===== src/rtl/mem_line_serializer.sv =====
// mem_line_serializer
//   Blocking line-to-word adapter between the cache and a word-wide memory.
//   One 128b line request is latched and issued as four 32b word requests.
//   The four in-order word responses are collected into a single line response.
//   The security domain is latched with the line and driven on o_mem_domain
//   until the line response is accepted.
//
//   Message layouts, MSB first:
//     line req  {type[2:0], opaque, addr, len[3:0], data[127:0]}  175b
//     line resp {type[2:0], opaque, len[3:0], data[127:0]}        143b
//     word req  {type[2:0], opaque, addr, len[1:0], data[31:0]}    77b
//     word resp {type[2:0], opaque, len[1:0], data[31:0]}          45b
//   Type encoding: 0 = read, 1 = write.
//
//   Optional build macro MEM_LINE_SERIALIZER_INSECURE_ZERO_EN:
//     Adds the i_memresp_insecure input.
//     If any word response of a line is flagged insecure, the line response
//     data is forced to zero. Type and opaque are left unchanged.
module mem_line_serializer #(
   parameter  int p_opaque_nbits    = 8,
   parameter  int p_addr_nbits      = 32,
   parameter  int p_line_nbits      = 128,
   parameter  int p_word_nbits      = 32,
   localparam int c_line_len_nbits  = $clog2(p_line_nbits / 8),
   localparam int c_word_len_nbits  = $clog2(p_word_nbits / 8),
   localparam int c_line_req_nbits  = 3 + p_opaque_nbits + p_addr_nbits + c_line_len_nbits + p_line_nbits,
   localparam int c_line_resp_nbits = 3 + p_opaque_nbits + c_line_len_nbits + p_line_nbits,
   localparam int c_word_req_nbits  = 3 + p_opaque_nbits + p_addr_nbits + c_word_len_nbits + p_word_nbits,
   localparam int c_word_resp_nbits = 3 + p_opaque_nbits + c_word_len_nbits + p_word_nbits
) (
   input  logic                         clk,
   input  logic                         reset,
   input  logic                         i_domain,
   input  logic                         i_line_req_val,
   output logic                         o_line_req_rdy,
   input  logic [c_line_req_nbits-1:0]  i_line_req_msg,
   output logic                         o_line_resp_val,
   input  logic                         i_line_resp_rdy,
   output logic [c_line_resp_nbits-1:0] o_line_resp_msg,
   output logic                         o_mem_domain,
   output logic                         o_memreq_val,
   input  logic                         i_memreq_rdy,
   output logic [c_word_req_nbits-1:0]  o_memreq_msg,
   input  logic                         i_memresp_val,
   output logic                         o_memresp_rdy,
`ifdef MEM_LINE_SERIALIZER_INSECURE_ZERO_EN
   input  logic                         i_memresp_insecure,
`endif
   input  logic [c_word_resp_nbits-1:0] i_memresp_msg
);

   localparam int c_nwords    = p_line_nbits / p_word_nbits;
   localparam int c_idx_nbits = $clog2(c_nwords);
   localparam int c_cnt_nbits = $clog2(c_nwords + 1);

   localparam logic [2:0] c_type_read  = 3'd0;
   localparam logic [2:0] c_type_write = 3'd1;

   localparam logic [c_cnt_nbits-1:0]  c_cnt_one  = c_cnt_nbits'(1);
   localparam logic [c_cnt_nbits-1:0]  c_cnt_last = c_cnt_nbits'(c_nwords - 1);
   localparam logic [p_addr_nbits-1:0] c_line_off = p_addr_nbits'(p_line_nbits / 8 - 1);

   typedef enum logic [1:0] {
      IDLE = 2'd0,
      XFER = 2'd1,
      RESP = 2'd2
   } state_t;

   state_t                    r_state;
   logic [2:0]                r_type;
   logic [p_opaque_nbits-1:0] r_opaque;
   logic [p_addr_nbits-1:0]   r_addr;
   logic [p_line_nbits-1:0]   r_line;
   logic                      r_domain;
   logic [c_cnt_nbits-1:0]    r_req_cnt;
   logic [c_cnt_nbits-1:0]    r_resp_cnt;
   logic                      r_memreq_val;
   logic                      r_line_resp_val;
   logic                      r_insecure;

   // Line request fields
   logic [2:0]                  w_lreq_type;
   logic [p_opaque_nbits-1:0]   w_lreq_opaque;
   logic [p_addr_nbits-1:0]     w_lreq_addr;
   logic [c_line_len_nbits-1:0] w_lreq_len;
   logic [p_line_nbits-1:0]     w_lreq_data;

   assign {w_lreq_type, w_lreq_opaque, w_lreq_addr, w_lreq_len, w_lreq_data} = i_line_req_msg;

   // Word response fields
   logic [2:0]                  w_mresp_type;
   logic [p_opaque_nbits-1:0]   w_mresp_opaque;
   logic [c_word_len_nbits-1:0] w_mresp_len;
   logic [p_word_nbits-1:0]     w_mresp_data;

   assign {w_mresp_type, w_mresp_opaque, w_mresp_len, w_mresp_data} = i_memresp_msg;

   // Fields the serializer does not act on: lengths are implied and the
   // opaque echoed back to the cache is the latched one.
   logic w_unused;
   assign w_unused = ^{w_lreq_len, w_mresp_opaque, w_mresp_len};

   logic                    w_req_fire;
   logic                    w_resp_fire;
   logic                    w_resp_data_ok;
   logic                    w_resp_flag;
   logic [c_idx_nbits-1:0]  w_req_idx;
   logic [c_idx_nbits-1:0]  w_resp_idx;
   logic [p_addr_nbits-1:0] w_req_addr;
   logic [p_word_nbits-1:0] w_req_data;
   logic [p_line_nbits-1:0] w_resp_data;

   assign w_req_fire  = r_memreq_val & i_memreq_rdy;
   assign w_resp_fire = i_memresp_val & o_memresp_rdy;
   assign w_req_idx   = r_req_cnt[c_idx_nbits-1:0];
   assign w_resp_idx  = r_resp_cnt[c_idx_nbits-1:0];

   // Only read responses of the matching type carry data into the line buffer.
   assign w_resp_data_ok = (r_type == c_type_read) && (w_mresp_type == r_type);

   // Word address steps by one word per request from the aligned line base.
   assign w_req_addr = r_addr + (p_addr_nbits'(r_req_cnt) << c_word_len_nbits);

   // Word request data: the selected line slice for writes, zero otherwise
   always_comb begin
      // NOTE: assigning a default first gives every path a value, so no latch is inferred.
      w_req_data = '0;
      if (r_type == c_type_write) begin
         w_req_data = r_line[p_word_nbits*w_req_idx +: p_word_nbits];
      end
   end

`ifdef MEM_LINE_SERIALIZER_INSECURE_ZERO_EN
   assign w_resp_flag = i_memresp_insecure;
   assign w_resp_data = (r_type == c_type_read && !r_insecure) ? r_line : '0;
`else
   assign w_resp_flag = 1'b0;
   assign w_resp_data = (r_type == c_type_read) ? r_line : '0;
`endif

   assign o_line_req_rdy  = (r_state == IDLE);
   assign o_memreq_val    = r_memreq_val;
   assign o_line_resp_val = r_line_resp_val;
   assign o_mem_domain    = r_domain;

   // A response is taken only once its request has left, or as it leaves.
   assign o_memresp_rdy = (r_state == XFER) && ((r_resp_cnt < r_req_cnt) || w_req_fire);

   assign o_memreq_msg = {r_type, r_opaque, w_req_addr, c_word_len_nbits'(0), w_req_data};

   assign o_line_resp_msg = {r_type, r_opaque, c_line_len_nbits'(0), w_resp_data};

   // Control FSM with registered handshake outputs, line buffer and counters
   always_ff @(posedge clk or negedge reset) begin
      if (!reset) begin
         // NOTE: the line buffer is reset with the control state so a stale line
         // can never leak into a later response or into another security domain.
         r_state         <= IDLE;
         r_type          <= '0;
         r_opaque        <= '0;
         r_addr          <= '0;
         r_line          <= '0;
         r_domain        <= 1'b0;
         r_req_cnt       <= '0;
         r_resp_cnt      <= '0;
         r_memreq_val    <= 1'b0;
         r_line_resp_val <= 1'b0;
         r_insecure      <= 1'b0;
      end else begin
         // NOTE: non-blocking assignments make every register update from the
         // same pre-edge values, independent of statement order.
         case (r_state)
            IDLE: begin
               if (i_line_req_val) begin
                  r_type       <= w_lreq_type;
                  r_opaque     <= w_lreq_opaque;
                  r_addr       <= w_lreq_addr & ~c_line_off;
                  r_line       <= (w_lreq_type == c_type_write) ? w_lreq_data : '0;
                  r_domain     <= i_domain;
                  r_req_cnt    <= '0;
                  r_resp_cnt   <= '0;
                  r_insecure   <= 1'b0;
                  r_memreq_val <= 1'b1;
                  r_state      <= XFER;
               end
            end

            XFER: begin
               if (w_req_fire) begin
                  r_req_cnt    <= r_req_cnt + c_cnt_one;
                  r_memreq_val <= (r_req_cnt != c_cnt_last);
               end
               if (w_resp_fire) begin
                  r_resp_cnt <= r_resp_cnt + c_cnt_one;
                  if (w_resp_data_ok) begin
                     r_line[p_word_nbits*w_resp_idx +: p_word_nbits] <= w_mresp_data;
                  end
                  if (w_resp_flag) begin
                     r_insecure <= 1'b1;
                  end
                  if (r_resp_cnt == c_cnt_last) begin
                     r_line_resp_val <= 1'b1;
                     r_state         <= RESP;
                  end
               end
            end

            RESP: begin
               if (i_line_resp_rdy) begin
                  r_line_resp_val <= 1'b0;
                  r_domain        <= 1'b0;
                  r_state         <= IDLE;
               end
            end

            default: begin
               r_state <= IDLE;
            end
         endcase
      end
   end

endmodule

===== config.mk =====
export PLATFORM = ihp-sg13g2
export DESIGN_NAME = mem_line_serializer
export DESIGN_NICKNAME = d
export VERILOG_FILES = /design/src/rtl/mem_line_serializer.sv
export SDC_FILE = /design/constraint.sdc
export NUM_CORES = 1
export LEC_CHECK = 0
export BUFFER_PORTS_ARGS = -buffer_cell sg13g2_buf_2
export CAP_MARGIN = 20
export CORE_UTILIZATION = 50
export CTS_CLUSTER_DIAMETER = 150
export CTS_CLUSTER_SIZE = 4
export DETAILED_ROUTE_END_ITERATION = 6
export PLACE_DENSITY_LB_ADDON = 0.12
export SLEW_MARGIN = 20
export SYNTH_ARGS = -nofsm -noshare
export SYNTH_HDL_FRONTEND = slang
export SYNTH_SLANG_ARGS = --single-unit

===== constraint.sdc =====
create_clock -name clk -period 1.51 [get_ports clk]
set_input_delay 0.151 -clock clk [delete_from_list [all_inputs] [get_ports clk]]
set_output_delay 0.151 -clock clk [all_outputs]
set_load 0.01 [all_outputs]

[Yosys cells after proc, flatten, opt, wreduce, memory -nomap -nowiden]
Index checks and enable logic that the tools add are counted.
Storage, ports and cells
  flip-flop bits (word level): 178
  input bits: 227
  output and inout bits: 225
Operators by class
  add/sub/neg operators: 4
  magnitude comparators: 1
  equal/unequal tests: 13
  shift operators: 3
  multiplexer cells: 27
  bitwise operators: 2
  reductions and logical operators: 15
Operator list (number)
  $mux 128: 5
  $pmux 128 s2: 1
  $bwmux 128: 1
  $shift 32x34->128 const A: 1
  $shiftx 128x8->32: 1
  $shiftx 32x34->128: 1
  $neg 7->34: 1
  $add 32x5->32: 1
  $mux 32: 1
  $pmux 3 s2: 2
  $reduce_and 4->1: 3
  $ne 2x2->1 const B: 5
  $mux 3: 3
  $reduce_and 3->1: 3
  $mux 2: 4
  $add 3x1->3 const B: 2
  $eq 3x1->1 const B: 2
  $mux 1: 6
  $pmux 1 s2: 3
  $pmux 2 s3: 1
  $reduce_bool 2->1: 3
  $eq 3x2->1 const B: 1
  $eq 3x3->1: 1
  $logic_not 3->1: 1
  other kinds (10): 12

[Longest topological paths before layout]
Gate-level depths: netlist of run 1.
  depth after elaboration: 6
  depth in mapped cells: 9

[Least setup slack after synthesis of run 1]
OpenSTA, ideal clock, no wires.
  path kind: flip-flop to output port
  start point: register r_req_cnt[2]
  end point: output port o_memreq_msg[60]
  arrival: 1145 ps
  data required time: 1359 ps
  path slack: 214 ps
  stages on the path, launching flop included: 9
  cell sequence: dfrbpq_1 buf_8 nand4_1 buf_2 nor3_2 and3_1 buf_8 nand4_1 xnor2_1
Between the ends
  longest elaborated chain between the ends: 1
RTL lines
  from (decl): RTL line 75  | logic [c_cnt_nbits-1:0] r_req_cnt;
  from (signal assigned): RTL line 190  | r_req_cnt <= r_req_cnt + c_cnt_one;
  $add 32x5->32: RTL line 122  | assign w_req_addr = r_addr + (p_addr_nbits'(r_req_cnt) << c_word_len_nbits);
  to (decl): RTL line 43  | output logic [c_word_req_nbits-1:0] o_memreq_msg,
Every way passes these cells.

[Worst setup path in the final report of run 1]
  start point: register r_addr[5]
  end point: output port o_memreq_msg[63]
Between the ends
  longest elaborated chain between the ends: 1
RTL lines
  from (decl): RTL line 72  | logic [p_addr_nbits-1:0] r_addr;
  from (signal assigned): RTL line 177  | r_addr <= w_lreq_addr & ~c_line_off;
  $add 32x5->32: RTL line 122
Every way passes these cells.

==> flow_metrics.py, run 1 <==
metrics = {
    "outcome": {
        "status": "finished with violations",
        "violations": "fanout limit, setup timing",
    },
    "die": {
        "top_level_ports": 452,
        "start_util_pct": 51.0,
        "die_height_um": 231,
        "taps": 0,
        "dieWidth_um": 231,
        "die_area_um2": 53400,
        "rows": 51,
        "core_area_um2": 37700,
    },
    "critical_path": {
        "start_kind": "register",
        "crit_required_ns": 1.36,
        "cp-end-kind": "output pin",
        "crit_path_end": "o_memreq_msg[63]",
        "cp_num_cells": 9,
        "worst_path_most_repeated_cell": "buf_2",
        "cp.arrival_ns": 1.66,
        "crit_path_max_incr_delay_ns": 0.19,
        "r2r-start": "r_state[0]$_DFFE_PN0P_",
        "path_cells": "nand4_1 -> buf_2 -> or2_1 -> nor4_2 -> buf_2 -> buf_1 -> nand2_2 -> xnor2_1 -> buf_2",
        "worstReg2RegEnd": "r_line[35]$_DFFE_PN0P_",
        "reg2regPathDepth": 8,
        "slowest_stage": "dfrbpq_2",
        "path_delay_family": "simple AND/OR/NAND/NOR gates",
        "path_class": "register to output pin",
        "rrSetupSlack_ns": 0.06,
        "crit_path_start": "r_addr[5]$_DFFE_PN0P_",
        "cp_num_buf_inv": 4,
        "cp_max_fo": 4,
    },
    "synthesis": {
        "ys_seq_area_share_pct": 45.4,
        "synth_area_leaders": "dfrbpq_1 (45%), mux2_1 (12%), and2_1 (6.4%)",
        "syn_avg_cell_area_um2": 17.6,
        "synth_largest_area_cell": "dfrbpq_1",
        "ys_seq_elements": 178,
        "synth_warnings": 1,
        "yosysUniqueCellTypes": 32,
        "netlist_instances": 1091,
        "yosysTopAreaCellShare_pct": 45.4,
        "syn_area_um2": 19200,
    },
    "sta": {
        "fmax_mhz": 553,
        "drv_slew": 0,
        "slew-limit-headroom_pct": 89.2,
        "period_minus_slack_ns": 1.81,
        "fin_ws_ns": -0.297,
        "tightest_slew_ns": 0.272,
        "worst_clock_skew_ns": 0.00389,
        "rsz0062_at_grt": "true",
        "drv_fanout": 1,
        "setup_viol_count_final": 23,
        "hold_viol": 0,
        "fin_crit_sh_pct": 120,
    },
    "routing": {
        "antenna_left": 0,
        "vias": 10659,
        "drtIter0Drc": 761,
        "drt-metal2-wl_mm": 30.9,
        "avgViaCountPerCell": 6.07,
        "maxUsedRoutingLayer": "Metal5",
        "drc": 0,
        "wl_per_cell_um": 33.9,
        "dr.pass1.iters": 5,
        "wl_mm": 59.4,
        "wl_metal4_mm": 2.26,
        "wl_metal3_mm": 26.3,
    },
    "cells_and_area": {
        "nNetsFinal": 1970,
        "finish.utilization_pct": 73.1,
        "syn2layout_area_growth_pct": 43.3,
        "antenna_cells": 0,
        "final_cell_mix": "buf_2 (468), dfrbpq_1 (157), nand2_1 (142)",
        "drive_gt1_share_pct": 36.4,
        "layout_commonest_cell": "buf_2",
    },
    "placed_design": {
        "io_buffer_count": 425,
        "place.gp.congestion": 0.603,
        "pre_cts_ws_ns": 0.0184,
        "post-dp-hpwl_mm": 45.1,
    },
    "grt": {
        "grt-ovfl-total": 0,
        "grt_use_total_pct": 13.9,
        "antenna_found_initial": 0,
        "grt_max_degree": 17,
        "grt_pass1_wl_mm": 84.5,
        "grt_pass1_vias": 10902,
    },
    "flow_run": {
        "drv_cap": 0,
    },
    "clocking": {
        "clk_latency_ns": 0.37,
        "numCtsBuffers": 49,
        "clock-sinks": 178,
        "cts-root-buf": "buf_8",
        "cts_tree": "done",
        "path_clk_slew_ns": 0.03,
        "ctsHtreeMaxLevel": 5,
        "ctsLongestPathBuffers": 3,
    },
    "power_and_ir_drop": {
        "p_leak_nw": 885,
        "power.total_mw": 11.5,
        "irDropWorstVdd_uv": 12700,
        "power_density_nw_per_um2": 417,
    },
    "worst_hold_path": {
        "hold_class": "input port to register",
    },
}
[through the flow]
stage                     instances  instance area, µm²  setup TNS [ns]  hold slack (ns)
after floorplan                1098               19300               0            0.220
after global placement         1582               23600               0            0.289
after detailed placement       1582               23600               0            0.301
after CTS                      1731               26600           -2.29           0.0158
after global routing           1755               27500           -8.65          0.00970
final                          1755               27500           -4.31           0.0406
[per-layer routing]
layer | vias to the layer above | track usage [%]
Metal2 | 5096 | 34.5
Metal4 | 2 | 0.608
Metal1 | 5234 | -
Metal5 | - | 0
Metal3 | 327 | 22.1
[worst min-delay path by stage]
stage	cells past startpoint	endpoint	start
6_report	3	r_line[107]$_DFFE_PN0P_	i_memresp_msg[11]
3_5_place_dp	2	o_line_resp_val$_DFFE_PN0P_	o_line_resp_val$_DFFE_PN0P_
4_1_cts	1	r_line[21]$_DFFE_PN0P_	reset
3_3_place_gp	2	o_line_resp_val$_DFFE_PN0P_	o_line_resp_val$_DFFE_PN0P_
5_1_grt	3	r_line[125]$_DFFE_PN0P_	i_line_req_msg[125]
2_1_floorplan	1	o_line_resp_val$_DFFE_PN0P_	i_line_resp_rdy
[what timing repair did]
action / in CTS / in global routing
setup buffers: 42 / 32
setup endpoints to repair: 153 / 256
pin swaps: 27 / 15
hold buffers: 44 / 0
endpoints found under the hold margin: 45 / 0
resized for setup: 83 / 85
[state kept, by name, indices dropped and copies added (netlist names)]
register and count:
o_line_resp_val 1, o_mem_domain 1, o_memreq_val 1, r_addr 28
r_line 128, r_opaque 8, r_req_cnt 3, r_resp_cnt 3
r_state 2, r_type 3
[Yosys cell counts, drive strengths merged]
library cell / number
inv: 7
nand4: 10
nand2b: 8
nand2: 148
and2: 136
tielo: 1
or2: 4
nand3: 9
nor3: 4
a221oi: 1
xor2: 7
nor2b: 39
nor2: 44
mux2: 133
a21o: 1
xnor2: 22
a21oi: 4
and4: 3
nor4: 2
and3: 4
a22oi: 66
mux4: 32
o21ai: 110
dfrbpq: 178
buf: 118
[cell type report]
type                       instances  area (µm²)
tie                                8        58.1
multi-input combinational        787        9420
clock inverter                    14        76.2
timing repair buffer             712        7690
sequential                       178        8760
inverter                           7        38.1
fill                            1639       10100
clock buffer                      49        1500
[kinds of logic after synthesis]
logic type / share of synthesized area, %
buf+inv: 6.08
simple gates: 18.1
compound gates: 9.25
other cells: 0.0378
flops: 45.4
xor+xnor: 2.19
mux: 18.9
[where the power goes]
part	switching, mW	internal [mW]
Clock	1.53	3.17
Combinational	0.183	0.230
Sequential	0.0000000000761	6.37
[worst reg2reg max path: stages, from the launching register on]
cell	delay (ns)
dfrbpq_1	0.20
nor2b_2	0.18
and2_2	0.16
a221oi_1	0.08
buf_2	0.15
nor2_2	0.13
buf_8	0.12
buf_1	0.13
mux2_1	0.18
Note: power is estimated with default switching activity, not from simulation.
==> inputs of run 2 (changes only) <==
CORE_MARGIN = 25   (was unset)
==> run 2 against run 1 <==
The run still ends with fanout limit, setup timing unresolved. Clock-buffer cell count unchanged. Non-clock buffer count decreased by 19. Sequential cell count unchanged. First-iteration DRC count decreased by 5.7%. Fmax increased by 5.6%. Die area increased by 13%. Via count decreased by 0.26%. Clock power about the same. Cell count decreased by 1.1%. Wire length increased by 4.1%. Hold slack got worse by 0.012 ns. Critical path type unchanged.
==> flow_metrics.py, run 2 (same netlist as run 1, synthesis figures left out) <==
metrics = {
    "cells_and_area": {
        "largest_register_ffs": 128,
        "syn2layout_area_growth_pct": 42.6,
        "largestRegisters": "r_line x128, r_addr x28, r_opaque x8",
        "regArea_um2": 8760,
        "regMostFlops": "r_line",
        "layout_commonest_cell": "buf_2",
        "finalNonFillerCells": 1736,
        "drive_gt1_share_pct": 35.7,
        "nNetsFinal": 1951,
        "antenna_cells": 0,
        "fillers": 1657,
        "multi_input_area_um2": 9370,
        "finish.utilization_pct": 72.8,
        "final_cell_mix": "buf_2 (460), dfrbpq_1 (158), nand2_1 (142)",
        "stdcell_area_um2": 27400,
    },
    "worst_hold_path": {
        "hold_depth": 3,
        "holdPathEnd": "r_line[118]$_DFFE_PN0P_",
        "hold_class": "input port to register",
        "hold_start": "i_memresp_msg[22]",
    },
    "routing": {
        "dr.pass1.iters": 5,
        "avgViaCountPerCell": 6.12,
        "drtIter0Drc": 718,
        "drc": 0,
        "wl_per_cell_um": 35.6,
        "wl_mm": 61.8,
        "antenna_left": 0,
        "vias": 10631,
    },
    "critical_path": {
        "start_kind": "register",
        "path_class": "register to output pin",
        "r2r-start": "r_req_cnt[2]$_DFFE_PN0P_",
        "crit_required_ns": 1.36,
        "cp-end-kind": "output pin",
        "worstReg2RegEnd": "r_line[64]$_DFFE_PN0P_",
        "cp.arrival_ns": 1.56,
        "cp_max_fo": 4,
        "reg2regPathDepth": 9,
        "rrSetupSlack_ns": 0.05,
    },
    "clocking": {
        "clk_latency_ns": 0.37,
        "cts-root-buf": "buf_8",
        "ctsHtreeMaxLevel": 5,
        "numCtsBuffers": 49,
        "path_clk_slew_ns": 0.03,
        "ctsLongestPathBuffers": 3,
        "clock-sinks": 178,
        "cts_tree": "done",
    },
    "sta": {
        "setup_viol_count_final": 19,
        "slew-limit-headroom_pct": 88.6,
        "tightest_slew_ns": 0.285,
        "hold_ws_ns": 0.0290,
        "drv_fanout": 1,
        "worst_clock_skew_ns": 0.00725,
        "hold_viol": 0,
        "fin_crit_sh_pct": 113,
        "period_minus_slack_ns": 1.71,
        "rsz0062_at_grt": "true",
        "fmax_mhz": 584,
        "fin_ws_ns": -0.202,
        "drv_slew": 0,
    },
    "power_and_ir_drop": {
        "irDropWorstVdd_uv": 14500,
        "p_leak_nw": 890,
        "power_density_nw_per_um2": 419,
    },
    "outcome": {
        "status": "finished with violations",
        "violations": "fanout limit, setup timing",
    },
    "grt": {
        "grt_use_total_pct": 12.8,
        "grt_pass1_wl_mm": 87.4,
        "grt-ovfl-total": 0,
        "antenna_found_initial": 0,
        "grt_pass1_vias": 10804,
        "grt_max_degree": 17,
    },
    "die": {
        "die_area_um2": 60500,
        "top_level_ports": 452,
        "rows": 51,
        "dieWidth_um": 246,
        "core_area_um2": 37700,
        "taps": 0,
        "start_util_pct": 51.0,
        "die_height_um": 246,
    },
    "placed_design": {
        "pre_cts_ws_ns": 0.0357,
        "post-dp-hpwl_mm": 48.6,
        "place_area_um2": 23600,
        "numPlacedInstances": 1590,
        "place.gp.congestion": 0.595,
        "io_buffer_count": 425,
    },
    "flow_run": {
        "drv_cap": 0,
    },
}
[run 2: cell types whose count changed in the layout (fill, tap and decap cells not counted), moves of 2 or more]
cell / before / now
buf_8: 68 / 60
buf_16: 32 / 35
nor2b_1: 25 / 38
and2_1: 134 / 132
dlygate4sd3_1: 44 / 47
and2_2: 2 / 4
a21oi_1: 2 / 4
buf_1: 136 / 120
a21oi_2: 2 / 0
buf_4: 13 / 20
nor2b_2: 14 / 1
buf_2: 468 / 460
[run 2: where the power goes]
part,switching [mW],total (mW),internal (mW)
Clock,1.54,4.71,3.17
Combinational,0.184,0.416,0.232
Sequential,0.000000000104,6.37,6.37
Total,1.73,11.5,9.77
[run 2: worst max-delay path by stage]
stage                                  start  slack [ns]                 endpoint  cells past startpoint
finish                 r_addr[4]$_DFFE_PN0P_       -0.20         o_memreq_msg[61]                      8
global placement    r_req_cnt[1]$_DFFE_PN0P_        0.08         o_memreq_msg[24]                      6
floorplan           r_req_cnt[2]$_DFFE_PN0P_        0.21         o_memreq_msg[60]                      8
global route           r_addr[4]$_DFFE_PN0P_       -0.33         o_memreq_msg[58]                      8
CTS                   r_addr[22]$_DFFE_PN0P_       -0.20         o_memreq_msg[65]                      7
detailed placement    r_state[0]$_DFFE_PN0P_        0.04  r_line[119]$_DFFE_PN0P_                      9
[run 2: area by class of cell]
| cell class | instances | area share [%] |
|---|---|---|
| multi-input combinational | 787 | 34.2 |
| sequential | 178 | 32.0 |
| clock inverter | 14 | 0.278 |
| inverter | 7 | 0.139 |
| timing repair buffer | 693 | 27.7 |
| clock buffer | 49 | 5.49 |
| tie | 8 | 0.212 |
[run 2: timing repair]
item	in CTS	in global routing
pin swaps	20	12
setup buffers	27	15
hold buffers	45	2
setup endpoints to repair	149	228
endpoints found under the hold margin	45	1
resized for setup	97	63
[run 2: routing by layer]
layer	vias to the layer above	routed length, µm	share of wire, %	GRT usage (%)
Metal1	5198	-	-	-
Metal2	5062	31900	52	32.2
Metal3	371	27400	44	20.3
Metal4	0	2470	4.0	0.0846
Metal5	-	0	0	0
[run 2: per-stage QoR]
step | power (mW) | setup TNS [ns]
floorplan | 6.47 | 0
global route | 11.7 | -8.27
finish | 11.5 | -2.73
CTS | 11.5 | -1.65
detailed placement | 6.75 | 0
global placement | 6.74 | 0
[run 2: worst max-delay path, cell delays in order, from the launching register on]
cell	delay, ns
dfrbpq_2	0.18
nand4_1	0.15
buf_2	0.12
nor3_2	0.16
and3_2	0.22
buf_8	0.09
nand2_2	0.05
xnor2_1	0.11
buf_2	0.10
==> inputs of run 3 (changes only) <==
SETUP_SLACK_MARGIN = 0.15   (was unset)
==> run 3 against run 2 <==
The run still ends with fanout limit, setup timing unresolved. Power increased by 0.55%. Sequential power barely moved. Clock-buffer cell count is the same. Via count rose by 7.1%. Critical path type unchanged. Largest power group unchanged.
==> flow_metrics.py, run 3 (same netlist as run 1, synthesis figures left out) <==
metrics = {
    "clocking": {
        "ctsLongestPathBuffers": 3,
        "path_clk_slew_ns": 0.03,
        "clock-sinks": 178,
        "ctsHtreeMaxLevel": 5,
        "numCtsBuffers": 49,
        "clk_latency_ns": 0.37,
        "cts-root-buf": "buf_8",
        "cts_tree": "done",
    },
    "cells_and_area": {
        "drive_gt1_share_pct": 40.2,
        "layout_commonest_cell": "buf_2",
        "finalNonFillerCells": 1806,
        "stdcell_area_um2": 30400,
        "nNetsFinal": 2021,
        "final_cell_mix": "buf_2 (436), dfrbpq_1 (157), nand2_1 (136)",
        "antenna_cells": 0,
        "finish.utilization_pct": 80.8,
        "largest_register_ffs": 128,
        "regMostFlops": "r_line",
        "largestRegisters": "r_line x128, r_addr x28, r_opaque x8",
        "syn2layout_area_growth_pct": 58.3,
    },
    "placed_design": {
        "place_area_um2": 23600,
        "numPlacedInstances": 1590,
        "io_buffer_count": 425,
        "post-dp-hpwl_mm": 48.6,
        "place.gp.congestion": 0.595,
        "pre_cts_ws_ns": 0.0357,
    },
    "critical_path": {
        "start_kind": "register",
        "cp_num_buf_inv": 3,
        "crit_path_max_incr_delay_ns": 0.18,
        "crit_required_ns": 1.36,
        "slowest_stage": "dfrbpq_2",
        "cp.arrival_ns": 1.62,
        "path_delay_family": "simple AND/OR/NAND/NOR gates",
        "path_cells": "nand4_1 -> buf_2 -> or2_1 -> nor4_2 -> buf_2 -> nand4_1 -> xnor2_1 -> buf_2",
        "cp-end-kind": "output pin",
        "cp_max_fo": 3,
        "worst_path_most_repeated_cell": "buf_2",
        "rrSetupSlack_ns": 0.07,
        "path_class": "register to output pin",
    },
    "power_and_ir_drop": {
        "p_leak_nw": 813,
        "power.total_mw": 11.6,
        "power_density_nw_per_um2": 380,
        "irDropWorstVdd_uv": 26700,
    },
    "outcome": {
        "status": "finished with violations",
        "violations": "fanout limit, setup timing",
    },
    "grt": {
        "grtUsagemetal2_pct": 33.3,
        "grt_max_degree": 17,
        "grt-ovfl-total": 0,
        "top_usage_layer": "Metal2",
        "antenna_found_initial": 0,
        "grt_use_metal3_pct": 20.5,
        "grt_pass1_vias": 10887,
        "grt_pass1_wl_mm": 89.7,
        "grt_use_total_pct": 13.2,
        "grt_use_metal4_pct": 0.338,
    },
    "sta": {
        "setup_viol_count_final": 96,
        "period_minus_slack_ns": 1.77,
        "drv_fanout": 1,
        "fin_crit_sh_pct": 117,
        "fmax_mhz": 565,
        "hold_viol": 0,
        "hold_ws_ns": 0.0277,
        "tightest_slew_ns": 0.294,
        "drv_slew": 0,
        "rsz0062_at_grt": "true",
        "slew-limit-headroom_pct": 88.3,
        "fin_tns_setup_ns": -5.60,
        "worst_clock_skew_ns": 0.00758,
        "fin_ws_ns": -0.261,
    },
    "routing": {
        "antenna_left": 0,
        "vias": 11382,
        "drtIter0Drc": 1062,
        "wl_mm": 68.5,
        "drc": 0,
        "dr.pass1.iters": 5,
        "avgViaCountPerCell": 6.30,
        "wl_per_cell_um": 37.9,
    },
    "flow_run": {
        "drv_cap": 0,
    },
    "die": {
        "core_area_um2": 37700,
        "die_area_um2": 60500,
        "start_util_pct": 51.0,
        "rows": 51,
        "die_height_um": 246,
        "taps": 0,
        "top_level_ports": 452,
        "dieWidth_um": 246,
    },
    "worst_hold_path": {
        "hold_class": "input port to register",
    },
}
==> run 3: final timing paths <==
| kind | startpoint | endpoint | cells after the start |
|---|---|---|---|
| setup / recovery | r_addr[4]$_DFFE_PN0P_ | o_memreq_msg[65] | 8 |
| hold / removal | i_memresp_msg[22] | r_line[118]$_DFFE_PN0P_ | 3 |
| setup reg to reg | r_req_cnt[2]$_DFFE_PN0P_ | r_line[37]$_DFFE_PN0P_ | 10 |
| hold reg to reg | o_line_resp_val$_DFFE_PN0P_ | o_line_resp_val$_DFFE_PN0P_ | 2 |
| max in group asynchronous | reset | r_opaque[2]$_DFFE_PN0P_ | 4 |
| min in group asynchronous | reset | r_line[85]$_DFFE_PN0P_ | 2 |
==> run 3: report_power, final <==
part	internal (mW)	switching [mW]
clock network	3.17	1.59
registers	6.37	0.000000000121
logic	0.232	0.192
total	9.77	1.79
==> run 3: per-layer routing <==
layer   vias up  routed length, µm
Metal5        -                 43
Metal4        9               4130
Metal3      526              29000
Metal1     5348                  -
Metal2     5499              35200
==> run 3: layout make-up <==
class | instances | area [µm²]
Timing Repair Buffer | 763 | 10500
Multi-Input combinational cell | 787 | 9490
Sequential cell | 178 | 8760
Fill cell | 1330 | 7250
Clock buffer | 49 | 1500
Clock inverter | 14 | 76.2
Tie cell | 8 | 58.1
Inverter | 7 | 43.5
==> run 3: worst register-to-register path, stage delays in order (launching register included) <==
cell and delay, ns:
dfrbpq_2 0.19, buf_2 0.08, buf_8 0.08, inv_4 0.03, o21ai_1 0.16, a221oi_1 0.13, buf_2 0.14, nor2_2 0.14
buf_8 0.13, buf_1 0.09, mux2_1 0.17
==> run 3: repair_timing <==
item / CTS / global route
setup buffers: 56 / 50
pin swaps: 28 / 24
hold buffers: 45 / 2
gates resized for setup: 228 / 175
endpoints found under the hold margin: 45 / 1
endpoints found under the setup margin: 291 / 319
